This run uses the ASAP7 PDK with modified .lib files. The gates' delay, capacitance and power values were changed, so the results differ from those of the original ASAP7. The other PDK files (.lef, .gds, wire RC) are unchanged.

`src/rtl/write_buffer_if.sv`:
```
// Processor and bus signal bundle for the posted write buffer.
// master: requester/bus-slave side; slave: the write buffer itself.
interface write_buffer_if;
  logic        WriteData;
  logic        ReadData;
  logic [15:0] DataAddr;
  logic [15:0] DataOut;
  logic [15:0] DataIn;
  logic        DataDone;
  logic        BusRead;
  logic        BusWrite;
  logic [15:0] BusAddr;
  logic [15:0] BusWrData;
  logic [15:0] BusRdData;
  logic        BusDone;
  logic        Full;
  logic        Empty;

  modport master (
    output WriteData, ReadData, DataAddr, DataOut,
    output BusRdData, BusDone,
    input  DataIn, DataDone,
    input  BusRead, BusWrite, BusAddr, BusWrData,
    input  Full, Empty
  );

  modport slave (
    input  WriteData, ReadData, DataAddr, DataOut,
    input  BusRdData, BusDone,
    output DataIn, DataDone,
    output BusRead, BusWrite, BusAddr, BusWrData,
    output Full, Empty
  );
endinterface

```
`src/rtl/write_buffer.sv`:
```
// Posted write buffer: FIFO of DEPTH writes drained to the bus in order,
// reads forwarded from the youngest buffered match, misses wait for drain.
module write_buffer #(
  parameter int DEPTH = 4
) (
  input  logic         Clock,
  input  logic         Reset,
  write_buffer_if.slave io
);

  localparam int AW = (DEPTH > 1) ? $clog2(DEPTH) : 1;
  localparam logic [AW:0] DEPTH_C = (AW+1)'(DEPTH);

  typedef enum logic [1:0] {
    IDLE,
    WR,
    RD
  } state_t;

  state_t state;
  state_t state_nxt;

  logic [15:0] addr_mem [DEPTH];
  logic [15:0] data_mem [DEPTH];

  logic [AW-1:0] rd_ptr;
  logic [AW-1:0] wr_ptr;
  logic [AW:0]   count;

  logic          wr_req;
  logic          rd_req;
  logic          enq;
  logic          deq;
  logic          fwd;
  logic          rd_done;
  logic          hit;
  logic [15:0]   hit_data;
  logic [AW-1:0] slot;

  logic          bus_wr_nxt;
  logic          bus_rd_nxt;
  logic [15:0]   bus_addr_nxt;
  logic [15:0]   bus_wdata_nxt;

  // A request seen while DataDone is high has just been served.
  assign wr_req = io.WriteData && !io.DataDone;
  assign rd_req = io.ReadData && !io.WriteData && !io.DataDone;
  assign enq    = wr_req && (count < DEPTH_C);
  assign fwd    = rd_req && hit;

  // Oldest to youngest scan; the last match wins.
  always_comb begin
    hit      = 1'b0;
    hit_data = '0;
    slot     = '0;
    for (int k = 0; k < DEPTH; k++) begin
      slot = rd_ptr + AW'(k);
      if (((AW+1)'(k) < count) &&
          (addr_mem[slot] == io.DataAddr)) begin
        hit      = 1'b1;
        hit_data = data_mem[slot];
      end
    end
  end

  always_comb begin
    state_nxt     = state;
    bus_wr_nxt    = io.BusWrite;
    bus_rd_nxt    = io.BusRead;
    bus_addr_nxt  = io.BusAddr;
    bus_wdata_nxt = io.BusWrData;
    deq           = 1'b0;
    rd_done       = 1'b0;
    unique case (state)
      IDLE: begin
        if (count != '0) begin
          state_nxt     = WR;
          bus_wr_nxt    = 1'b1;
          bus_addr_nxt  = addr_mem[rd_ptr];
          bus_wdata_nxt = data_mem[rd_ptr];
        end else if (rd_req) begin
          // empty FIFO means no forwarding hit is possible
          state_nxt    = RD;
          bus_rd_nxt   = 1'b1;
          bus_addr_nxt = io.DataAddr;
        end
      end
      WR: begin
        if (io.BusDone) begin
          state_nxt  = IDLE;
          bus_wr_nxt = 1'b0;
          deq        = 1'b1;
        end
      end
      RD: begin
        if (io.BusDone) begin
          state_nxt  = IDLE;
          bus_rd_nxt = 1'b0;
          rd_done    = 1'b1;
        end
      end
      default: state_nxt = IDLE;
    endcase
  end

  always_ff @(posedge Clock) begin
    if (Reset) begin
      state        <= IDLE;
      rd_ptr       <= '0;
      wr_ptr       <= '0;
      count        <= '0;
      io.DataDone  <= 1'b0;
      io.DataIn    <= '0;
      io.BusRead   <= 1'b0;
      io.BusWrite  <= 1'b0;
      io.BusAddr   <= '0;
      io.BusWrData <= '0;
      io.Full      <= 1'b0;
      io.Empty     <= 1'b1;
    end else begin
      state        <= state_nxt;
      io.BusRead   <= bus_rd_nxt;
      io.BusWrite  <= bus_wr_nxt;
      io.BusAddr   <= bus_addr_nxt;
      io.BusWrData <= bus_wdata_nxt;
      if (enq) wr_ptr <= wr_ptr + 1'b1;
      if (deq) rd_ptr <= rd_ptr + 1'b1;
      count <= count + (AW+1)'(enq) - (AW+1)'(deq);
      io.DataDone <= enq || fwd || rd_done;
      if (fwd) begin
        io.DataIn <= hit_data;
      end else if (rd_done) begin
        io.DataIn <= io.BusRdData;
      end
      // flags follow count one cycle later
      io.Full  <= (count == DEPTH_C);
      io.Empty <= (count == '0);
    end
  end

  always_ff @(posedge Clock) begin
    if (enq) begin
      addr_mem[wr_ptr] <= io.DataAddr;
      data_mem[wr_ptr] <= io.DataOut;
    end
  end

endmodule

```
`src/flat_wrapper.sv`:
```
// flat-port wrapper written by rule: the top's interface ports become plain ports
module write_buffer_flat 
#(
  parameter int DEPTH = 4
)
  (Clock, Reset, io_WriteData, io_ReadData, io_DataAddr, io_DataOut, io_BusRdData, io_BusDone, io_DataIn, io_DataDone, io_BusRead, io_BusWrite, io_BusAddr, io_BusWrData, io_Full, io_Empty);
  write_buffer_if io_i ();
  input  logic Clock;
  input  logic Reset;
  input wire logic [$bits(io_i.WriteData)-1:0] io_WriteData;
  input wire logic [$bits(io_i.ReadData)-1:0] io_ReadData;
  input wire logic [$bits(io_i.DataAddr)-1:0] io_DataAddr;
  input wire logic [$bits(io_i.DataOut)-1:0] io_DataOut;
  input wire logic [$bits(io_i.BusRdData)-1:0] io_BusRdData;
  input wire logic [$bits(io_i.BusDone)-1:0] io_BusDone;
  output wire logic [$bits(io_i.DataIn)-1:0] io_DataIn;
  output wire logic [$bits(io_i.DataDone)-1:0] io_DataDone;
  output wire logic [$bits(io_i.BusRead)-1:0] io_BusRead;
  output wire logic [$bits(io_i.BusWrite)-1:0] io_BusWrite;
  output wire logic [$bits(io_i.BusAddr)-1:0] io_BusAddr;
  output wire logic [$bits(io_i.BusWrData)-1:0] io_BusWrData;
  output wire logic [$bits(io_i.Full)-1:0] io_Full;
  output wire logic [$bits(io_i.Empty)-1:0] io_Empty;
  assign io_i.WriteData = io_WriteData;
  assign io_i.ReadData = io_ReadData;
  assign io_i.DataAddr = io_DataAddr;
  assign io_i.DataOut = io_DataOut;
  assign io_i.BusRdData = io_BusRdData;
  assign io_i.BusDone = io_BusDone;
  assign io_DataIn = io_i.DataIn;
  assign io_DataDone = io_i.DataDone;
  assign io_BusRead = io_i.BusRead;
  assign io_BusWrite = io_i.BusWrite;
  assign io_BusAddr = io_i.BusAddr;
  assign io_BusWrData = io_i.BusWrData;
  assign io_Full = io_i.Full;
  assign io_Empty = io_i.Empty;
  write_buffer #(.DEPTH(DEPTH)) u_core (.Clock(Clock), .Reset(Reset), .io(io_i));
endmodule
```
`config.mk`:
```
export PLATFORM = asap7
export DESIGN_NAME = write_buffer_flat
export DESIGN_NICKNAME = d
export VERILOG_FILES = /design/src/rtl/write_buffer_if.sv /design/src/rtl/write_buffer.sv /design/src/flat_wrapper.sv
export SDC_FILE = /design/constraint.sdc
export NUM_CORES = 1
export LEC_CHECK = 0
export BUFFER_PORTS_ARGS = -buffer_cell BUFx2_ASAP7_75t_R
export CAP_MARGIN = 10
export CELL_PAD_IN_SITES_DETAIL_PLACEMENT = 0
export CELL_PAD_IN_SITES_GLOBAL_PLACEMENT = 1
export CORE_MARGIN = 1
export CORE_UTILIZATION = 44
export CORNER = TC
export DETAILED_ROUTE_END_ITERATION = 16
export GPL_ROUTABILITY_DRIVEN = 1
export PLACE_DENSITY = 0.78
export SYNTH_ARGS = -nofsm -noshare
export SYNTH_HDL_FRONTEND = slang
export SYNTH_SLANG_ARGS = --single-unit
export TC_NLDM_LIB_FILES = /design/modified/asap7sc7p5t_AO_RVT_TT_nldm_211120.lib /design/modified/asap7sc7p5t_INVBUF_RVT_TT_nldm_220122.lib /design/modified/asap7sc7p5t_OA_RVT_TT_nldm_211120.lib /design/modified/asap7sc7p5t_SIMPLE_RVT_TT_nldm_211120.lib /design/modified/asap7sc7p5t_SEQ_RVT_TT_nldm_220123.lib
```
`constraint.sdc`:
```
# times in ps, capacitances in fF
create_clock -name Clock -period 484 [get_ports Clock]
set_clock_uncertainty 20 [all_clocks]
set_input_delay 48.4 -clock Clock [delete_from_list [all_inputs] [get_ports Clock]]
set_output_delay 48.4 -clock Clock [all_outputs]
set_load 0.5 [all_outputs]
```
`asap7_excerpts/config.mk`:
```
# Some lines of asap7/config.mk
# A value set with ?= is a default, which the design's own settings replace.
export DONT_USE_CELLS          = *x1p*_ASAP7* *xp*_ASAP7*
export DONT_USE_CELLS          += SDF* ICG*
export PLACE_DENSITY ?= 0.60
export MIN_ROUTING_LAYER       ?= M2
export MIN_CLK_ROUTING_LAYER   ?= M4
export MAX_ROUTING_LAYER       ?= M7
```
`asap7_excerpts/tech.lef`:
```
# Some lines of asap7/lef/asap7_tech_1x_201209.lef
LAYER M1
  TYPE ROUTING ;
  DIRECTION VERTICAL ;
  PITCH 0.036 ;
  WIDTH 0.018 ;
END M1
LAYER M2
  TYPE ROUTING ;
  DIRECTION HORIZONTAL ;
  WIDTH 0.018 ;
  PITCH 0.045 0.036 ;
END M2
LAYER M3
  TYPE ROUTING ;
  DIRECTION VERTICAL ;
  PITCH 0.036 ;
  WIDTH 0.018 ;
END M3
LAYER M4
  TYPE ROUTING ;
  DIRECTION HORIZONTAL ;
  PITCH 0.048 ;
  WIDTH 0.024 ;
END M4
LAYER M5
  TYPE ROUTING ;
  DIRECTION VERTICAL ;
  PITCH 0.048 ;
  WIDTH 0.024 ;
END M5
LAYER M6
  TYPE ROUTING ;
  DIRECTION HORIZONTAL ;
  PITCH 0.064 ;
  WIDTH 0.032 ;
END M6
LAYER M7
  TYPE ROUTING ;
  DIRECTION VERTICAL ;
  PITCH 0.064 ;
  WIDTH 0.032 ;
  TYPE ROUTING ;
  DIRECTION VERTICAL ;
END M7
# Some lines of asap7/lef/asap7sc7p5t_28_R_1x_220121a.lef
SITE asap7sc7p5t
  CLASS CORE ;
  SIZE 0.054 BY 0.270 ;
END asap7sc7p5t
```
`asap7_excerpts/setRC.tcl`:
```
# Some lines of asap7/setRC.tcl
# Resistance in kohm and capacitance in fF, per um of wire. Final timing uses extracted values instead.
set_layer_rc -layer M2 -resistance 4.62311E-02 -capacitance 1.84542E-01
set_layer_rc -layer M3 -resistance 3.63251E-02 -capacitance 1.53955E-01
set_layer_rc -layer M4 -resistance 2.03083E-02 -capacitance 1.89434E-01
set_layer_rc -layer M5 -resistance 1.93005E-02 -capacitance 1.71593E-01
set_layer_rc -layer M6 -resistance 1.18619E-02 -capacitance 1.76146E-01
set_layer_rc -layer M7 -resistance 1.25311E-02 -capacitance 1.47030E-01
set_wire_rc -signal -resistance 3.23151E-02 -capacitance 1.73323E-01
set_wire_rc -clock -resistance 5.13971E-02 -capacitance 1.44549E-01
```
`asap7_excerpts/modified/cells.lib`:
```
/* modified .lib (not the original values) */
/* Excerpt of the modified library that the flow read. Cells: for some kinds of gate, the type with
   the most instances after synthesis of the first run. Some cells of the worst setup path after
   layout of the first run are included. Some of that path's arcs have their delay table, with only
   the index points near the path's slews and loads. Of an arc's conditions, only those that set its
   delay on the path are kept. Further tables are examples, with their first few index points only.
   All files have the units and conditions of the first. Other cells, attributes and tables are
   omitted. */
/* /design/modified/asap7sc7p5t_AO_RVT_TT_nldm_211120.lib (modified) */
library (asap7sc7p5t_AO_RVT_TT_nldm_211120) {
  delay_model : table_lookup;
  capacitive_load_unit (1,ff);
  leakage_power_unit : "1pW";
  time_unit : "1ps";
  voltage_unit : "1V";
  input_threshold_pct_fall : 50;
  input_threshold_pct_rise : 50;
  nom_voltage : 0.7;
  output_threshold_pct_fall : 50;
  output_threshold_pct_rise : 50;
  slew_lower_threshold_pct_fall : 10;
  slew_lower_threshold_pct_rise : 10;
  slew_upper_threshold_pct_fall : 90;
  slew_upper_threshold_pct_rise : 90;
  lu_table_template (delay_template_7x7_x1) {
    variable_1 : input_net_transition;
    variable_2 : total_output_net_capacitance;
  }
  power_lut_template (power_template_7x7_x1) {
    variable_1 : input_transition_time;
    variable_2 : total_output_net_capacitance;
  }
  cell (AO21x1_ASAP7_75t_R) {
    area : 0.08748;
    leakage_power () {
      value : 111.626;
    }
    pin (Y) {
      direction : output;
      function : "(A1 * A2) + (B)";
      max_capacitance : 46.08;
      timing () {
        related_pin : "B";
        timing_sense : positive_unate;
        timing_type : combinational;
        when : "(!A1 * A2)";
        cell_fall (delay_template_7x7_x1) {
          index_1 ("10, 20");
          index_2 ("0.72, 1.44");
          values ( \
            "16.3232, 18.5813", \
            "18.2169, 20.46" \
          );
        }
      }
      internal_power () {
        related_pin : "B";
        when : "(!A1 * !A2)";
        rise_power (power_template_7x7_x1) {
          index_1 ("5, 10");
          index_2 ("0.72, 1.44");
          values ( \
            "0.0646861, 0.0672806", \
            "0.0620237, 0.0644717" \
          );
        }
      }
    }
    pin (A1) {
      direction : input;
      capacitance : 0.656109;
      rise_capacitance : 0.656109;
      fall_capacitance : 0.646025;
    }
    pin (A2) {
      direction : input;
      capacitance : 0.672624;
      rise_capacitance : 0.672624;
      fall_capacitance : 0.67214;
    }
    pin (B) {
      direction : input;
      capacitance : 0.67347;
      rise_capacitance : 0.666122;
      fall_capacitance : 0.67347;
    }
  }
}
/* /design/modified/asap7sc7p5t_INVBUF_RVT_TT_nldm_220122.lib (modified) */
library (asap7sc7p5t_INVBUF_RVT_TT_nldm_211120) {
  lu_table_template (delay_template_7x7_x1) {
    variable_1 : input_net_transition;
    variable_2 : total_output_net_capacitance;
  }
  cell (BUFx2_ASAP7_75t_R) {
    area : 0.0729;
    leakage_power () {
      value : 106.412;
    }
    pin (Y) {
      direction : output;
      function : "A";
      max_capacitance : 92.16;
    }
    pin (A) {
      direction : input;
      capacitance : 0.582364;
      rise_capacitance : 0.582364;
      fall_capacitance : 0.582311;
    }
  }
  cell (BUFx6f_ASAP7_75t_R) {
    area : 0.1458;
    pin (Y) {
      direction : output;
      function : "A";
      max_capacitance : 184.32;
      timing () {
        related_pin : "A";
        timing_sense : positive_unate;
        timing_type : combinational;
        cell_fall (delay_template_7x7_x1) {
          index_1 ("40, 80");
          index_2 ("2.88, 5.76");
          values ( \
            "30.8193, 33.4506", \
            "40.2037, 43.068" \
          );
        }
      }
    }
    pin (A) {
      direction : input;
      capacitance : 1.31113;
      rise_capacitance : 1.30984;
      fall_capacitance : 1.31113;
    }
  }
  cell (INVx1_ASAP7_75t_R) {
    area : 0.04374;
    leakage_power () {
      value : 27.6258;
    }
    pin (Y) {
      direction : output;
      function : "!A";
      max_capacitance : 46.08;
    }
    pin (A) {
      direction : input;
      capacitance : 0.762511;
      rise_capacitance : 0.762511;
      fall_capacitance : 0.762166;
    }
  }
  cell (INVx3_ASAP7_75t_R) {
    area : 0.0729;
    pin (Y) {
      direction : output;
      function : "!A";
      max_capacitance : 92.16;
      timing () {
        related_pin : "A";
        timing_sense : negative_unate;
        timing_type : combinational;
        cell_fall (delay_template_7x7_x1) {
          index_1 ("40, 80");
          index_2 ("2.88, 5.76, 11.52, 23.04");
          values ( \
            "16.41, 22.5888, 31.819, 46.3208", \
            "21.611, 30.2059, 42.9684, 61.7396" \
          );
        }
      }
    }
    pin (A) {
      direction : input;
      capacitance : 2.17324;
      rise_capacitance : 2.17186;
      fall_capacitance : 2.17324;
    }
  }
}
/* /design/modified/asap7sc7p5t_OA_RVT_TT_nldm_211120.lib (modified) */
library (asap7sc7p5t_OA_RVT_TT_nldm_211120) {
  lu_table_template (delay_template_7x7_x1) {
    variable_1 : input_net_transition;
    variable_2 : total_output_net_capacitance;
  }
  power_lut_template (power_template_7x7_x1) {
    variable_1 : input_transition_time;
    variable_2 : total_output_net_capacitance;
  }
  cell (OA211x2_ASAP7_75t_R) {
    area : 0.11664;
    leakage_power () {
      value : 96.6521;
    }
    pin (Y) {
      direction : output;
      function : "(A1 * B * C) + (A2 * B * C)";
      max_capacitance : 92.16;
      internal_power () {
        related_pin : "C";
        when : "(!A1 * A2 * B)";
        rise_power (power_template_7x7_x1) {
          index_1 ("5, 10, 20");
          index_2 ("1.44, 2.88, 5.76");
          values ( \
            "0.136838, 0.141333, 0.147076", \
            "0.135405, 0.140001, 0.146138", \
            "0.134384, 0.138628, 0.144396" \
          );
        }
      }
    }
    pin (A1) {
      direction : input;
      capacitance : 0.483211;
      rise_capacitance : 0.478292;
      fall_capacitance : 0.483211;
    }
    pin (A2) {
      direction : input;
      capacitance : 0.511739;
      rise_capacitance : 0.511484;
      fall_capacitance : 0.511739;
    }
    pin (B) {
      direction : input;
      capacitance : 0.389874;
      rise_capacitance : 0.389874;
      fall_capacitance : 0.383674;
    }
    pin (C) {
      direction : input;
      capacitance : 0.400409;
      rise_capacitance : 0.400409;
      fall_capacitance : 0.391897;
    }
  }
  cell (OA21x2_ASAP7_75t_R) {
    area : 0.10206;
    pin (Y) {
      direction : output;
      function : "(A1 * B) + (A2 * B)";
      max_capacitance : 92.16;
      timing () {
        related_pin : "A1";
        timing_sense : positive_unate;
        timing_type : combinational;
        cell_fall (delay_template_7x7_x1) {
          index_1 ("5, 10");
          index_2 ("1.44, 2.88, 5.76");
          values ( \
            "19.0873, 21.8765, 26.4652", \
            "20.0934, 22.8749, 27.4705" \
          );
        }
      }
    }
    pin (A1) {
      direction : input;
      capacitance : 0.549137;
      rise_capacitance : 0.541674;
      fall_capacitance : 0.549137;
    }
    pin (A2) {
      direction : input;
      capacitance : 0.579042;
      rise_capacitance : 0.578085;
      fall_capacitance : 0.579042;
    }
    pin (B) {
      direction : input;
      capacitance : 0.566927;
      rise_capacitance : 0.566927;
      fall_capacitance : 0.55946;
    }
  }
}
/* /design/modified/asap7sc7p5t_SIMPLE_RVT_TT_nldm_211120.lib (modified) */
library (asap7sc7p5t_SIMPLE_RVT_TT_nldm_211120) {
  lu_table_template (delay_template_7x7_x1) {
    variable_1 : input_net_transition;
    variable_2 : total_output_net_capacitance;
  }
  cell (AND2x2_ASAP7_75t_R) {
    area : 0.08748;
    leakage_power () {
      value : 139.301;
    }
    pin (Y) {
      direction : output;
      function : "(A * B)";
      max_capacitance : 92.16;
    }
    pin (A) {
      direction : input;
      capacitance : 0.43016;
      rise_capacitance : 0.43016;
      fall_capacitance : 0.418392;
    }
    pin (B) {
      direction : input;
      capacitance : 0.468427;
      rise_capacitance : 0.468162;
      fall_capacitance : 0.468427;
    }
  }
  cell (AND3x1_ASAP7_75t_R) {
    area : 0.08748;
    pin (Y) {
      direction : output;
      function : "(A * B * C)";
      max_capacitance : 46.08;
      timing () {
        related_pin : "B";
        timing_sense : positive_unate;
        timing_type : combinational;
        cell_fall (delay_template_7x7_x1) {
          index_1 ("5, 10, 20");
          index_2 ("0.72, 1.44, 2.88");
          values ( \
            "12.6336, 14.9505, 19.1971", \
            "14.2333, 16.5598, 20.8123", \
            "17.1897, 19.5215, 23.7801" \
          );
        }
      }
    }
    pin (A) {
      direction : input;
      capacitance : 0.524882;
      rise_capacitance : 0.524301;
      fall_capacitance : 0.524882;
    }
    pin (B) {
      direction : input;
      capacitance : 0.492183;
      rise_capacitance : 0.492183;
      fall_capacitance : 0.48158;
    }
    pin (C) {
      direction : input;
      capacitance : 0.491538;
      rise_capacitance : 0.491538;
      fall_capacitance : 0.479957;
    }
  }
  cell (FAx1_ASAP7_75t_R) {
    area : 0.20412;
    leakage_power () {
      value : 106.094;
    }
    pin (CON) {
      direction : output;
      function : "(!A * !B) + (!A * !CI) + (!B * !CI)";
      max_capacitance : 46.08;
      timing () {
        related_pin : "A";
        timing_sense : negative_unate;
        timing_type : combinational;
        cell_rise (delay_template_7x7_x1) {
          index_1 ("5, 10, 20");
          index_2 ("0.72, 1.44");
          values ( \
            "22.9266, 29.652", \
            "24.8363, 31.6259", \
            "28.2534, 35.0346" \
          );
        }
      }
    }
    pin (SN) {
      direction : output;
      function : "(A * B * !CI) + (A * !B * CI) + (!A * B * CI) + (!A * !B * !CI)";
      max_capacitance : 46.08;
    }
    pin (A) {
      direction : input;
      capacitance : 1.55292;
      rise_capacitance : 1.5498;
      fall_capacitance : 1.55292;
    }
    pin (B) {
      direction : input;
      capacitance : 1.6972;
      rise_capacitance : 1.69648;
      fall_capacitance : 1.6972;
    }
    pin (CI) {
      direction : input;
      capacitance : 1.27029;
      rise_capacitance : 1.26845;
      fall_capacitance : 1.27029;
    }
  }
  cell (NAND2x1_ASAP7_75t_R) {
    area : 0.08748;
    leakage_power () {
      value : 82.112;
    }
    pin (Y) {
      direction : output;
      function : "(!A) + (!B)";
      max_capacitance : 46.08;
      timing () {
        related_pin : "A";
        timing_sense : negative_unate;
        timing_type : combinational;
        cell_rise (delay_template_7x7_x1) {
          index_1 ("5, 10, 20");
          index_2 ("0.72, 1.44, 2.88");
          values ( \
            "6.95266, 8.93867, 12.8123", \
            "8.10197, 10.1532, 14.0139", \
            "10.553, 12.5655, 16.474" \
          );
        }
      }
    }
    pin (A) {
      direction : input;
      capacitance : 1.01989;
      rise_capacitance : 1.01989;
      fall_capacitance : 0.98259;
    }
    pin (B) {
      direction : input;
      capacitance : 1.02004;
      rise_capacitance : 1.01851;
      fall_capacitance : 1.02004;
    }
  }
  cell (NOR2x1_ASAP7_75t_R) {
    area : 0.08748;
    leakage_power () {
      value : 62.3677;
    }
    pin (Y) {
      direction : output;
      function : "(!A * !B)";
      max_capacitance : 46.08;
      timing () {
        related_pin : "A";
        timing_sense : negative_unate;
        timing_type : combinational;
        cell_rise (delay_template_7x7_x1) {
          index_1 ("5, 10");
          index_2 ("0.72, 1.44, 2.88");
          values ( \
            "10.1608, 13.2324, 19.2834", \
            "11.8069, 14.9027, 20.9853" \
          );
        }
      }
    }
    pin (A) {
      direction : input;
      capacitance : 0.981333;
      rise_capacitance : 0.944468;
      fall_capacitance : 0.981333;
    }
    pin (B) {
      direction : input;
      capacitance : 0.996836;
      rise_capacitance : 0.996836;
      fall_capacitance : 0.994416;
    }
  }
  cell (OR3x1_ASAP7_75t_R) {
    area : 0.08748;
    leakage_power () {
      value : 74.0899;
    }
    pin (Y) {
      direction : output;
      function : "(A) + (B) + (C)";
      max_capacitance : 46.08;
      timing () {
        related_pin : "A";
        timing_sense : positive_unate;
        timing_type : combinational;
        cell_fall (delay_template_7x7_x1) {
          index_1 ("5, 10");
          index_2 ("0.72, 1.44, 2.88");
          values ( \
            "28.5778, 32.5678, 39.1611", \
            "29.732, 33.7232, 40.2956" \
          );
        }
      }
    }
    pin (A) {
      direction : input;
      capacitance : 0.579679;
      rise_capacitance : 0.579679;
      fall_capacitance : 0.577624;
    }
    pin (B) {
      direction : input;
      capacitance : 0.542001;
      rise_capacitance : 0.530908;
      fall_capacitance : 0.542001;
    }
    pin (C) {
      direction : input;
      capacitance : 0.542281;
      rise_capacitance : 0.530154;
      fall_capacitance : 0.542281;
    }
  }
  cell (XNOR2x2_ASAP7_75t_R) {
    area : 0.16038;
    leakage_power () {
      value : 122.999;
    }
    pin (Y) {
      direction : output;
      function : "(A * B) + (!A * !B)";
      max_capacitance : 92.16;
    }
    pin (A) {
      direction : input;
      capacitance : 1.12828;
      rise_capacitance : 1.12334;
      fall_capacitance : 1.12828;
    }
    pin (B) {
      direction : input;
      capacitance : 1.0908;
      rise_capacitance : 1.0908;
      fall_capacitance : 0.969493;
    }
  }
  cell (XOR2x2_ASAP7_75t_R) {
    area : 0.16038;
    pin (Y) {
      direction : output;
      function : "(A * !B) + (!A * B)";
      max_capacitance : 92.16;
      timing () {
        related_pin : "B";
        timing_sense : positive_unate;
        timing_type : combinational;
        when : "!A";
        cell_fall (delay_template_7x7_x1) {
          index_1 ("5, 10");
          index_2 ("1.44, 2.88, 5.76");
          values ( \
            "18.1582, 20.6595, 24.7345", \
            "19.0792, 21.5746, 25.6575" \
          );
        }
      }
    }
    pin (A) {
      direction : input;
      capacitance : 1.06817;
      rise_capacitance : 0.973411;
      fall_capacitance : 1.06817;
    }
    pin (B) {
      direction : input;
      capacitance : 1.12756;
      rise_capacitance : 1.12756;
      fall_capacitance : 1.11863;
    }
  }
}
/* /design/modified/asap7sc7p5t_SEQ_RVT_TT_nldm_220123.lib (modified) */
library (asap7sc7p5t_SEQ_RVT_TT_nldm_220123) {
  lu_table_template (delay_template_7x7) {
    variable_1 : input_net_transition;
    variable_2 : total_output_net_capacitance;
  }
  power_lut_template (passive_power_template_7x1) {
    variable_1 : input_transition_time;
  }
  cell (DFFHQNx1_ASAP7_75t_R) {
    area : 0.2916;
    leakage_power () {
      value : 222.845;
    }
    pin (QN) {
      direction : output;
      function : "IQN";
      max_capacitance : 46.08;
    }
    pin (CLK) {
      direction : input;
      capacitance : 0.579178;
      rise_capacitance : 0.57885;
      fall_capacitance : 0.579178;
      internal_power () {
        when : "(!D * !QN)";
        fall_power (passive_power_template_7x1) {
          index_1 ("5, 10");
          values ( \
            "0.350041, 0.347947" \
          );
        }
      }
    }
    pin (D) {
      direction : input;
      capacitance : 0.681763;
      rise_capacitance : 0.681763;
      fall_capacitance : 0.677961;
    }
    ff (IQN,IQNN) {
      clocked_on : "CLK";
      next_state : "!D";
    }
  }
  cell (DFFHQNx3_ASAP7_75t_R) {
    area : 0.32076;
    pin (QN) {
      direction : output;
      function : "IQN";
      max_capacitance : 92.16;
      timing () {
        related_pin : "CLK";
        timing_sense : non_unate;
        timing_type : rising_edge;
        cell_rise (delay_template_7x7) {
          index_1 ("5, 10, 20");
          index_2 ("2.88, 5.76, 11.52");
          values ( \
            "73.0218, 81.4287, 94.7087", \
            "75.0327, 83.4308, 96.7101", \
            "78.6711, 87.0867, 100.365" \
          );
        }
      }
    }
    pin (CLK) {
      direction : input;
      capacitance : 0.57982;
      rise_capacitance : 0.57982;
      fall_capacitance : 0.57949;
    }
    pin (D) {
      direction : input;
      capacitance : 0.68159;
      rise_capacitance : 0.68159;
      fall_capacitance : 0.678288;
    }
    ff (IQN,IQNN) {
      clocked_on : "CLK";
      next_state : "!D";
    }
  }
}
```
# results with the modified .lib
## After elaboration in Yosys (flattened, before gate mapping)

Memories as Yosys holds them, arrays and structs flattened. A register that Yosys moved wholly into a read port is not among the register bits.
Cells that the tools add are included.

| storage, ports and cells | value |
|---|---|
| register bits | 62 |
| RAM bits | 128 |
| output and inout bits | 53 |
| word-level logic and storage cells | 96 |
| memories | 2 |

Memory list:

| memory | words | bits a word | read ports | clocked after memory_dff | wr ports | RTL line | source |
|---|---|---|---|---|---|---|---|
| u_core.addr_mem | 4 | 16 | 4 | 1 | 1 | write_buffer.sv:23 | `logic [15:0] addr_mem [DEPTH];` |
| u_core.data_mem | 4 | 16 | 4 | 1 | 1 | write_buffer.sv:24 | `logic [15:0] data_mem [DEPTH];` |

| cells by class | value |
|---|---|
| add/sub/neg operators | 6 |
| $lt $le $gt $ge | 5 |
| eq/ne operators | 14 |
| mux-type cells | 31 |
| reductions and logical operators | 26 |

Operator list:

| operator | count |
|---|---|
| $mux W16 | 8 |
| $eq A16 B16 Y1 | 4 |
| $mux W2 | 7 |
| $mux W1 | 13 |
| $logic_and A1 B1 Y1 | 9 |
| $reduce_bool A2 Y1 | 4 |
| $lt A1 B3 Y1 const A | 2 |
| $lt A2 B3 Y1 const A | 2 |
| $ne A2 B1 Y1 const B | 3 |
| $ne A2 B2 Y1 const B | 3 |
| $reduce_and A2 Y1 | 3 |
| $add A2 B1 Y2 const B | 2 |
| $add A2 B2 Y2 const B | 2 |
| $pmux W1 S2 | 2 |
| $pmux W2 S2 | 1 |
| $reduce_and A4 Y1 | 1 |
| $add A3 B1 Y3 | 1 |
| $eq A3 B3 Y1 const B | 1 |
| $logic_not A3 Y1 | 1 |
| $lt A3 B3 Y1 const B | 1 |
| $ne A3 B1 Y1 const B | 1 |
| $reduce_and A3 Y1 | 1 |
| $reduce_bool A3 Y1 | 1 |
| $sub A3 B1 Y3 | 1 |
| 6 further kinds | 8 |

## Depth between registers and ports, before layout

Gate-level depths: netlist of the first run.
An unclocked memory read counts as a cell.

| logic depth | value |
|---|---|
| depth after elaboration | 10 |
| gate-level depth with buffers | 15 |

## Worst setup path after synthesis of the first run

No wires, ideal clock.

| path | value |
|---|---|
| path kind | reg-to-reg |
| start | register u_core.rd_ptr[1] |
| end | register u_core.io.DataIn[0] (netlist name) |
| setup time | 6.8 ps |
| data arrival time | 447.6 ps |
| data required time | 457.2 ps |
| setup slack | 9.6 ps |
| stages on the path, launching flop included | 13 |
| buffers on the path | 3 |
| clock period less this slack | 474.4 ps |
| cell sequence | DFFHQNx1 > BUFx12f > BUFx4f > OA211x2 > OA21x2 > OR5x1 > OR3x1 > OR5x1 > BUFx6f > OA211x2 > OA221x2 > OA21x2 > OR2x2 |

| between the ends | value |
|---|---|
| word-level cells in the longest chain between the ends | 9 |
| elaborated cells between the ends (all ways) | 20 |
| classes of those cells | add/sub: 3; eq/ne: 3; mux: 7; reduce/logical: 5; memory: 2 |

Ends and longest elaborated chain:

| what | RTL line | source |
|---|---|---|
| start, declared | write_buffer.sv:26 | `logic [AW-1:0] rd_ptr;` |
| start signal, assigned | write_buffer.sv:127 | `if (deq) rd_ptr <= rd_ptr + 1'b1;` |
| $add A2 B1 Y2 | write_buffer.sv:57 | `slot = rd_ptr + AW'(k);` |
| $mem_v2 Z4 W16 | n/a |  |
| $eq A16 B16 Y1 | write_buffer.sv:59 | `(addr_mem[slot] == io.DataAddr)) begin` |
| $logic_and A1 B1 Y1 | write_buffer.sv:58 | `if (((AW+1)'(k) < count) &&` |
| $mux W1 (3 in a row) | write_buffer.sv:58 |  |
| $logic_and A1 B1 Y1 | write_buffer.sv:49 | `assign fwd = rd_req && hit;` |
| $mux W16 or $reduce_bool A2 Y1 (tied branches) | n/a |  |

Several ways; a longest one is shown, not always the timed one.
A chain may end at the register's enable or synchronous reset.

## Worst setup path after layout of the first run

| path | value |
|---|---|
| start | register u_core.rd_ptr[0] |
| end | register u_core.io.DataIn[6] (netlist name) |

| between the ends | value |
|---|---|
| word-level cells in the longest chain between the ends | 9 |
| elaborated cells between the ends (all ways) | 20 |
| classes of those cells | add/sub: 3; eq/ne: 3; mux: 7; reduce/logical: 5; memory: 2 |

Ends and longest elaborated chain:

| what | RTL line |
|---|---|
| $add A2 B1 Y2 | write_buffer.sv:57 |
| $mem_v2 Z4 W16 | n/a |
| $eq A16 B16 Y1 | write_buffer.sv:59 |
| $logic_and A1 B1 Y1 | write_buffer.sv:58 |
| $mux W1 (3 in a row) | write_buffer.sv:58 |
| $logic_and A1 B1 Y1 | write_buffer.sv:49 |
| $mux W16 or $reduce_bool A2 Y1 (tied branches) | n/a |

Several ways; a longest one is shown, not always the timed one.

## Use of the excerpt's cells after synthesis of the first run

Cells by type:

| cell type | count | area of all instances (µm²) |
|---|---|---|
| AO21x1 | 253 | 22.132 |
| DFFHQNx1 | 192 | 55.987 |
| OA211x2 | 190 | 22.162 |
| NOR2x1 | 185 | 16.184 |
| NAND2x1 | 164 | 14.347 |
| INVx1 | 161 | 7.042 |
| BUFx2 | 131 | 9.550 |
| OA21x2 | 80 | 8.165 |
| AND2x2 | 64 | 5.599 |
| XNOR2x2 | 47 | 7.538 |
| AND3x1 | 44 | 3.849 |
| OR3x1 | 28 | 2.449 |
| XOR2x2 | 14 | 2.245 |
| BUFx6f | 8 | 1.166 |
| FAx1 | 1 | 0.204 |
| INVx3 | 1 | 0.073 |
| types not in the excerpt (23) | 162 | 21.753 |
| all cells | 1,725 | 200.446 |

## Slew, load and delay along the final worst setup path of the first run

With extracted wires. A load is pins plus wire; the timer also models wire resistance, so a delay can differ from the table's value at that load.

| start of the path | value |
|---|---|
| path kind | reg-to-reg |
| launch clock arrival | 98.5 ps |

Arcs:

| cell type | pins | transitions | wire delay to the input (ps) | input transition (ps) | output load (fF) | arc delay (ps) | output arrival (ps) |
|---|---|---|---|---|---|---|---|
| DFFHQNx3 | CLK -> QN | rise -> rise | 0.0 | 18.4 | 8.16 | 91.8 | 190.3 |
| INVx3 | A -> Y | rise -> fall | 0.3 | 52.5 | 9.67 | 31.4 | 221.9 |
| BUFx3 | A -> Y | fall -> fall | 1.0 | 40.8 | 11.67 | 45.0 | 267.9 |
| OA211x2 | C -> Y | fall -> fall | 3.6 | 39.5 | 0.83 | 38.3 | 309.8 |
| AO21x1 | B -> Y | fall -> fall | 0.1 | 10.6 | 1.19 | 17.9 | 327.7 |
| XOR2x2 | B -> Y | fall -> fall | 0.1 | 9.6 | 1.42 | 18.9 | 346.8 |
| OR3x1 | A -> Y | fall -> fall | 0.1 | 8.5 | 2.69 | 38.9 | 385.8 |
| OR5x2 | D -> Y | fall -> fall | 0.3 | 28.6 | 5.93 | 80.3 | 466.4 |
| BUFx6f | A -> Y | fall -> fall | 2.9 | 43.5 | 4.83 | 33.2 | 502.5 |
| AND3x1 | B -> Y | fall -> fall | 0.4 | 13.4 | 0.89 | 15.8 | 518.7 |
| OA221x2 | B1 -> Y | fall -> fall | 0.1 | 8.9 | 0.65 | 24.2 | 543.0 |
| OA21x2 | A1 -> Y | fall -> fall | 0.0 | 8.7 | 0.83 | 18.6 | 561.7 |
| OR2x2 | B -> Y | fall -> fall | 0.1 | 7.3 | 1.09 | 25.0 | 586.8 |

| at the end point | value |
|---|---|
| data arrival time | 586.9 ps |
| data required time | 557.0 ps |
| setup slack | -30.0 ps |

# results with the modified .lib
==> impl_metrics.yaml, run 1 <==
outcome:
  run_status: "complete, but fails checks"
  violations: "negative setup slack"
sta:
  grt_setup_unrepaired: "true"
  final-max-slew-violation-count: 0
  final.setup.tns_ps: -345
  final_period_minus_worst_setup_slack_ps: 514
  final.period_utilization_pct: 106
  report.final.hold_viol_count: 0
  fmax_ghz: 1.95
  worst_slack_ps: -30.0
  worst-slew-pin-transition_ps: 234
  timing.slew.headroom_pct: 26.9
  setup_viol: 16
clock_tree:
  cts_root_buffer: "BUFx8"
  cts.clk_slew.worst_paths_ps: 18
  htree_num_levels: 4
  cts_tree: "built"
  inserted_clock_buffers: 17
  skew_pair_late_insertion_delay_ps: 103
  cts.sink_count: 192
  cts.path.max_buffers: 2
setup_path:
  wp_data_required_ps: 557
  worst_ep_arrival_time_ps: 587
  worst-r2r-cell-count: 12
  timing.critical_path.from_type: "flop"
  critical_path.endpoint_type: "flop"
  critPathKind: "flop to flop"
  crit_path_max_fanout: 17
worst_hold_path:
  hold_path_class: "input port to flop"
  hold_depth: 5
yosys:
  synth.yosys.seq_area_share_pct: 27.9
  synth.cells.most_frequent: "253 x AO21x1, 192 x DFFHQNx1, 190 x OA211x2"
  netlist_instances: 1725
  yosys_warnings: 1
  synth.top_cells.by_area: "DFFHQNx1 28%, OA211x2 11%, AO21x1 11%, NOR2x1 8.1%, NAND2x1 7.2%"
  synthArstFlopShare_pct: 0
  synth_cell_type_count: 39
  synth_top_area_share_pct: 27.9
  synth_area_leader_cell: "DFFHQNx1"
  synthFlopType: "DFFHQNx1"
  syn_avg_cell_area_um2: 0.116
  synth_most_common_cell: "AO21x1"
  mappedNetlistArea_um2: 200
  synth.ff_latch_count: 192
  synthesis.nets: 1779
grt:
  wire_length_of_the_first_global_routing_pass_um: 7870
  globalRouteOverflowTotal: 0
  via_count_of_the_first_global_routing_pass: 14100
  grtUsageTotal_pct: 11.6
  maximum_number_of_pins_on_one_net_before_global_route_repair: 66
drt:
  wl_m4_um: 580
  avgRoutedWirePerCell_um: 2.48
  routed_wirelength_um: 5270
  drt_pass1_iterations: 4
  drt_iter0_markers: 407
  vias: 16500
  detail-route-antenna-nets: 0
  drt-m2-wl_um: 2330
  remaining_drc_errors: 0
  m3WireLength_um: 2290
  via_per_inst: 7.73
floorplanning:
  fp.dieH_um: 23.3
  io_pins: 106
  die_x_um: 23.3
  placeableCoreArea_um2: 448
  rows: 78
  die_area_um2: 545
  start_util_pct: 44.7
cells_and_area:
  nFillCells: 2469
  area_delta_synth_final_pct: 15.1
  drive_gt1_share_pct: 43.4
  insertedDiodeCount: 0
  finalNetCount: 2014
  layout.cells.non_filler: 2129
pwr:
  pwr_density_cell_nw_per_um2: 11800
  p_leak_nw: 170
  worst_ir_drop_vdd_mv: 3.99
placed_design:
  dpl_worst_slack_ps: -42.4
  gp_congestion: 0.612
  dpl.hpwl_um: 3730
  numPortBuffers: 105
  dpl.cell_count: 1954
flow_run:
  timing.max_cap.violations: 0
==> power breakdown <==
group,total (mW),internal [mW],switching [mW],leakage (nW)
sequential,0.751,0.513,0.238,42.5
clock,0.403,0.170,0.233,7.37
combinational,1.57,0.700,0.874,120
==> state kept, by name, indices dropped and copies added (netlist names), named ones only <==
signal,flops
u_core.addr_mem,64
u_core.data_mem,64
u_core.io.BusAddr,16
u_core.io.BusWrData,16
u_core.io.DataIn,16
u_core.count,3
u_core.rd_ptr,2
u_core.state,2
u_core.wr_ptr,2
u_core.io.BusRead,1
u_core.io.BusWrite,1
u_core.io.DataDone,1
u_core.io.Empty,1
u_core.io.Full,1
==> final cells by class <==
cell class | instances | area, um^2 | share of cell area (%)
Multi-Input combinational cell | 1219 | 125 | 54.4
Sequential cell | 192 | 56.1 | 24.3
Inverter | 163 | 7.23 | 3.13
Clock inverter | 12 | 1.46 | 0.632
Clock buffer | 20 | 5.53 | 2.39
Timing Repair Buffer | 367 | 30.5 | 13.2
Tap cell | 156 | 4.55 | 1.97
==> routing by layer <==
layer	up-vias	part of all wire [%]	track usage (%)
M7	-	0	0
M6	0	0	0
M5	0	1.3	1.91
M4	66	11	3.20
M3	1034	44	21.0
M2	9001	44	30.5
M1	6353	-	-
==> worst paths after layout <==
kind / from / end / slack [ps]
hold / removal: io_BusRdData[1] / u_core.io.DataIn[1] / 2
setup / recovery: u_core.rd_ptr[0] / u_core.io.DataIn[6] / -30
hold reg to reg: u_core.io.BusWrite / u_core.io.BusWrite / 55
setup reg to reg: u_core.rd_ptr[0] / u_core.io.DataIn[6] / -30
==> logic make-up (layout without fill, tap and decap cells) <==
kind of cell | count (synthesis) | count (layout) | share of synthesized area, %
AOI/OAI and AO/OA | 618 | 618 | 33.3
and+or+nand+nor | 538 | 539 | 24.0
buffers and inverters | 315 | 562 | 9.80
DFF | 192 | 192 | 27.9
xor gates and xnor gates | 61 | 61 | 4.88
adders and majority gates | 1 | 1 | 0.102
==> cells in the final DEF (no fill, tap or decap), types with 32 or more instances in the layout <==
cell	instances
AO21x1	252
AOI21x1	32
BUFx3	93
OA211x2	190
XNOR2x2	47
NOR2x1	185
DFFHQNx1	189
NAND2x1	164
OA21x2	80
BUFx2	242
AND2x2	63
AND3x1	44
INVx1	159
==> stage by stage <==
| step | cell area, um^2 | utilization [%] | hold slack, ps | total power [mW] |
|---|---|---|---|---|
| global route | 231 | 51.5 | 0.253 | 2.84 |
| global placement | 212 | 47.3 | 43.9 | 2.26 |
| finish | 231 | 51.5 | 2.39 | 2.73 |
| detailed placement | 212 | 47.3 | 44.4 | 2.27 |
| CTS | 230 | 51.4 | 0.0799 | 2.71 |
| floorplan | 200 | - | 30.9 | 1.98 |
==> what timing repair did <==
item	CTS	global route
setup buffers	6	1
hold buffers	130	3
endpoints found under the setup margin	17	16
pin swaps	6	14
gates cloned	4	1
gates resized for setup	23	10
endpoints found under the hold margin	163	3
==> worst max-delay path, stage by stage, from the launching register on <==
cell and delay [ps]:
DFFHQNx3 92, INVx3 31, BUFx3 45, OA211x2 38
AO21x1 18, XOR2x2 19, OR3x1 39, OR5x2 80
BUFx6f 33, AND3x1 16, OA221x2 24, OA21x2 19
OR2x2 25
Note: power is estimated with default switching activity, not from simulation.
==> inputs of run 2 (changes only) <==
--- a/config.mk
+++ b/config.mk
@@ -15,6 +15,7 @@
 export DETAILED_ROUTE_END_ITERATION = 16
 export GPL_ROUTABILITY_DRIVEN = 1
 export PLACE_DENSITY = 0.78
+export RECOVER_POWER = 100
 export SYNTH_ARGS = -nofsm -noshare
 export SYNTH_HDL_FRONTEND = slang
 export SYNTH_SLANG_ARGS = --single-unit
# results with the modified .lib
==> impl_metrics.yaml, run 2 (synthesis gave the netlist of run 1 again) <==
outcome:
  run_status: "complete, but fails checks"
  violations: "max-slew violations, negative setup slack"
drt:
  drt-m2-wl_um: 2320
  detail-route-antenna-nets: 0
  m3WireLength_um: 2300
  drt_iter0_markers: 432
  vias: 16500
  via_per_inst: 7.73
  routed_wirelength_um: 5270
  avgRoutedWirePerCell_um: 2.47
  remaining_drc_errors: 0
  wl_m4_um: 587
  drt_pass1_iterations: 4
  highest_layer: "M5"
clock_tree:
  cts.sink_count: 192
  htree_num_levels: 4
  cts_tree: "built"
  cts.clk_slew.worst_paths_ps: 18
  skew_pair_late_insertion_delay_ps: 103
  cts.path.max_buffers: 2
  cts_root_buffer: "BUFx8"
  inserted_clock_buffers: 17
pwr:
  power_frac_comb_pct: 57.7
  worst_ir_drop_vdd_mv: 3.99
  switching_share_of_power_pct: 49.3
  share_clk_of_total_power_pct: 14.8
  cell_internal_pwr_mw: 1.38
  switchingPower_mw: 1.34
  p_leak_nw: 169
  pwr_density_cell_nw_per_um2: 11800
  power.share.sequential_pct: 27.5
sta:
  report.final.hold_viol_count: 0
  final_period_minus_worst_setup_slack_ps: 513
  fmax_ghz: 1.95
  timing.slew.headroom_pct: -27.8
  setup_viol: 18
  grt_setup_unrepaired: "true"
  worst-slew-pin-transition_ps: 409
  final.period_utilization_pct: 106
  final-max-slew-violation-count: 132
  worst_slack_ps: -29.3
  final.hold.worst_slack_ps: 2.18
cells_and_area:
  layout_commonest_cell: "BUFx2"
  nFillCells: 2479
  insertedDiodeCount: 0
  stdcell_area_um2: 230
  layout_common_cells: "257 x BUFx2, 252 x AO21x1, 190 x OA211x2, 189 x DFFHQNx1, 185 x NOR2x1"
  postLayoutCoreUtil_pct: 51.4
  drive_gt1_share_pct: 43.3
  area_delta_synth_final_pct: 14.8
  reg.largest.list: "u_core.addr_mem (64), u_core.data_mem (64)"
  finalNetCount: 2014
  layout.cells.non_filler: 2129
worst_hold_path:
  hold_path_class: "input port to flop"
grt:
  maximum_number_of_pins_on_one_net_before_global_route_repair: 66
  wire_length_of_the_first_global_routing_pass_um: 7870
  globalRouteOverflowTotal: 0
  via_count_of_the_first_global_routing_pass: 14100
  grtUsageTotal_pct: 11.6
setup_path:
  timing.critical_path.from_type: "flop"
  critPathKind: "flop to flop"
  wp_data_required_ps: 557
  reg2reg_slack_ps: -29
  crit_path_max_fanout: 7
  critical_path.endpoint_type: "flop"
  worst_ep_arrival_time_ps: 586
floorplanning:
  fp.dieH_um: 23.3
  die_x_um: 23.3
  start_util_pct: 44.7
  io_pins: 106
  die_area_um2: 545
  placeableCoreArea_um2: 448
  rows: 78
placed_design:
  dpl.hpwl_um: 3730
  gp_congestion: 0.612
  numPortBuffers: 105
  dpl.cell_count: 1954
  post_dp_cell_area_um2: 212
flow_run:
  timing.max_cap.violations: 0
[run 2: cell count changes in the layout (fill, tap and decap cells not counted)]
cell    delta
BUFx2     +15
BUFx3      -9
BUFx6f     -6
INVx1      +1
INVx2      -1
[run 2: final timing paths]
path | to | cells past startpoint | startpoint
max reg2reg | u_core.io.DataIn[6] | 12 | u_core.rd_ptr[1]
min reg2reg | u_core.io.BusWrite | 2 | u_core.io.BusWrite
max | u_core.io.DataIn[6] | 12 | u_core.rd_ptr[1]
min | u_core.io.DataIn[1] | 5 | io_BusRdData[1]
[run 2: repair_timing]
item                                   in CTS  in global routing
gates cloned                                4                  1
pin swaps                                   6                 14
setup endpoints to repair                  17                 16
hold buffers                              130                  3
endpoints found under the hold margin     163                  3
gates resized for setup                    23                 10
setup buffers                               6                  1
[run 2: worst max-delay path: stages (launching register included)]
cell	delay, ps
DFFHQNx3	104
INVx4	27
BUFx6f	25
AOI21x1	10
AO32x1	25
OR5x1	56
OR3x1	42
OR5x2	74
BUFx6f	33
AND3x1	16
OA221x2	24
OA21x2	19
OR2x2	25
[run 2: cell type report]
| cell class | count | area [um^2] | share of cell area (%) |
|---|---|---|---|
| Multi-Input combinational cell | 1219 | 125 | 54.5 |
| Sequential cell | 192 | 56.1 | 24.4 |
| Timing Repair Buffer | 367 | 29.9 | 13.0 |
| Inverter | 163 | 7.22 | 3.14 |
| Clock buffer | 20 | 5.53 | 2.40 |
| Tap cell | 156 | 4.55 | 1.98 |
| Clock inverter | 12 | 1.46 | 0.634 |
[run 2: metal layers]
metal | vias to the layer above | track usage (%)
M1 | 6353 | -
M2 | 9023 | 30.5
M3 | 1028 | 21.0
M4 | 60 | 3.20
M5 | 0 | 1.91
M6 | 0 | 0
M7 | - | 0
[run 2: power by group through the flow]
stage                     registers, mW  clock network (mW)  logic, mW
after floorplan                   0.744                   0       1.24
after global placement            0.761                   0       1.50
after detailed placement          0.761                   0       1.51
after CTS                         0.751               0.407       1.56
after global routing              0.764               0.421       1.65
final                             0.750               0.403       1.57
[run 2: metrics by stage]
step	TNS, ps	worst slack (ps)	total power [mW]
after floorplan	0	9.59	1.98
after global placement	-404	-35.6	2.26
after detailed placement	-494	-42.4	2.27
after CTS	-312	-25.7	2.71
after global routing	-627	-34.4	2.84
final	-341	-29.3	2.72
==> inputs of run 3 (changes only) <==
--- a/config.mk
+++ b/config.mk
@@ -10,11 +10,11 @@
 export CELL_PAD_IN_SITES_DETAIL_PLACEMENT = 0
 export CELL_PAD_IN_SITES_GLOBAL_PLACEMENT = 1
 export CORE_MARGIN = 1
-export CORE_UTILIZATION = 44
+export CORE_UTILIZATION = 25
 export CORNER = TC
 export DETAILED_ROUTE_END_ITERATION = 16
 export GPL_ROUTABILITY_DRIVEN = 1
-export PLACE_DENSITY = 0.78
+export PLACE_DENSITY = 0.49
 export RECOVER_POWER = 100
 export SYNTH_ARGS = -nofsm -noshare
 export SYNTH_HDL_FRONTEND = slang
# results with the modified .lib
==> impl_metrics.yaml, run 3 (synthesis gave the netlist of run 1 again) <==
clock_tree:
  cts.path.max_buffers: 2
  htree_num_levels: 4
  cts.clk_slew.worst_paths_ps: 19
  cts.sink_count: 192
  cts_root_buffer: "BUFx8"
  cts_tree: "built"
  inserted_clock_buffers: 17
  skew_pair_late_insertion_delay_ps: 112
sta:
  worst-slew-pin-transition_ps: 297
  report.final.hold_viol_count: 0
  worst_slack_ps: -48.0
  final.hold.worst_slack_ps: 5.23
  fmax_ghz: 1.88
  final-max-slew-violation-count: 0
  final.setup.tns_ps: -611
  final_period_minus_worst_setup_slack_ps: 532
  grt_setup_unrepaired: "true"
  final.period_utilization_pct: 110
  setup_viol: 17
  timing.slew.headroom_pct: 7.23
setup_path:
  worst-r2r-cell-count: 13
  timing.critical_path.from_type: "flop"
  critical_path.endpoint_type: "flop"
  setup.worst_path.start: "u_core.rd_ptr[1]"
  reg2reg_slack_ps: -48
  critical_path.reg2reg.startpoint: "u_core.rd_ptr[1]"
  critPathKind: "flop to flop"
  wp_data_required_ps: 554
  critical_path.reg2reg.endpoint: "u_core.io.DataIn[2]"
  capturing_instance_or_port_of_the_critical_path: "u_core.io.DataIn[2]"
  worst_ep_arrival_time_ps: 601
  crit_path_max_fanout: 16
cells_and_area:
  stdcell_area_um2: 233
  layout_common_cells: "255 x BUFx2, 252 x AO21x1, 190 x OA211x2, 189 x DFFHQNx1, 185 x NOR2x1"
  register_area_um2: 56.1
  layout_commonest_cell: "BUFx2"
  nFillCells: 3925
  insertedDiodeCount: 0
  drive_gt1_share_pct: 43.0
  multi_input_area_um2: 125
  reg.largest.list: "u_core.addr_mem (64), u_core.data_mem (64)"
  area_delta_synth_final_pct: 16.1
  finalNetCount: 2011
grt:
  maximum_number_of_pins_on_one_net_before_global_route_repair: 81
  via_count_of_the_first_global_routing_pass: 14100
  globalRouteOverflowTotal: 0
  wire_length_of_the_first_global_routing_pass_um: 8820
  grtUsageTotal_pct: 7.87
flow_run:
  timing.max_cap.violations: 0
floorplanning:
  rows: 104
  die_x_um: 30.3
  die_area_um2: 919
  start_util_pct: 25.3
  io_pins: 106
  placeableCoreArea_um2: 793
  fp.dieH_um: 30.3
worst_hold_path:
  min_delay_startpoint: "io_DataAddr[3]"
  hold_path_class: "input port to flop"
drt:
  detail-route-antenna-nets: 0
  routed_wirelength_um: 6050
  via_per_inst: 7.28
  vias: 16200
  avgRoutedWirePerCell_um: 2.71
  drt_iter0_markers: 304
  drt_pass1_iterations: 4
  remaining_drc_errors: 0
outcome:
  violations: "negative setup slack"
  run_status: "complete, but fails checks"
pwr:
  pwr_density_cell_nw_per_um2: 11900
  total_power_mw: 2.76
  worst_ir_drop_vdd_mv: 4.35
  p_leak_nw: 167
placed_design:
  numPortBuffers: 105
  gp_congestion: 0.564
  post_dp_cell_area_um2: 215
  dpl.hpwl_um: 4300
run 3: area by class of cell:
| cell class | count | share of cell area, % |
|---|---|---|
| flip-flops and latches | 192 | 24.1 |
| clock inverters | 11 | 0.689 |
| well taps | 261 | 3.27 |
| repair buffers | 365 | 12.7 |
| clock buffers | 21 | 2.48 |
| inverters | 163 | 3.10 |
| multi-input cells | 1218 | 53.7 |
run 3: timing repair:
item | in CTS | in global routing
hold buffers | 140 | 5
setup endpoints to repair | 17 | 16
hold endpoints to repair | 166 | 16
gates resized for setup | 7 | 2
setup buffers | 2 | 0
pin swaps | 0 | 0
run 3: metrics by stage:
step / cells / worst slack (ps) / util (%)
final: 2231 / -48.0 / 29.3
after global routing: 2231 / -54.6 / 29.3
after CTS: 2226 / -29.1 / 29.3
after detailed placement: 2052 / -30.3 / 27.1
after global placement: 2051 / -28.4 / 27.1
after floorplan: 1725 / 9.59 / -
run 3: worst min-delay path by stage:
stage | endpoint | slack, ps | depth (start not counted)
2_1_floorplan | u_core.data_mem[1][10] | 31 | 1
3_3_place_gp | u_core.io.BusRead | 44 | 1
3_5_place_dp | u_core.io.BusRead | 44 | 1
4_1_cts | u_core.addr_mem[1][7] | 0.5 | 4
5_1_grt | u_core.addr_mem[0][3] | 0.1 | 4
6_report | u_core.addr_mem[0][3] | 5 | 4
run 3: critical path: stages (launching register included):
cell and delay (ps):
DFFHQNx3 91, BUFx6f 38, NAND2x1 10, OA211x2 26
NOR3x1 17, OR5x1 59, OR3x1 38, OR5x1 52
BUFx6f 30, BUFx3 31, AND3x1 18, OA221x2 25
OA21x2 18, OR2x2 24
run 3: layer usage:
| metal | GRT usage [%] | routed length [um] | vias up |
|---|---|---|---|
| M1 | - | - | 6343 |
| M2 | 21.7 | 3080 | 9193 |
| M3 | 13.5 | 2520 | 627 |
| M4 | 2.10 | 371 | 77 |
| M5 | 1.28 | 75 | 0 |
| M6 | 0 | 0 | 0 |
| M7 | 0 | 0 | - |
run 3: report_power, final:
part	internal (mW)	switching [mW]
combinational	0.698	0.875
clock	0.178	0.250
sequential	0.512	0.243
total	1.39	1.37
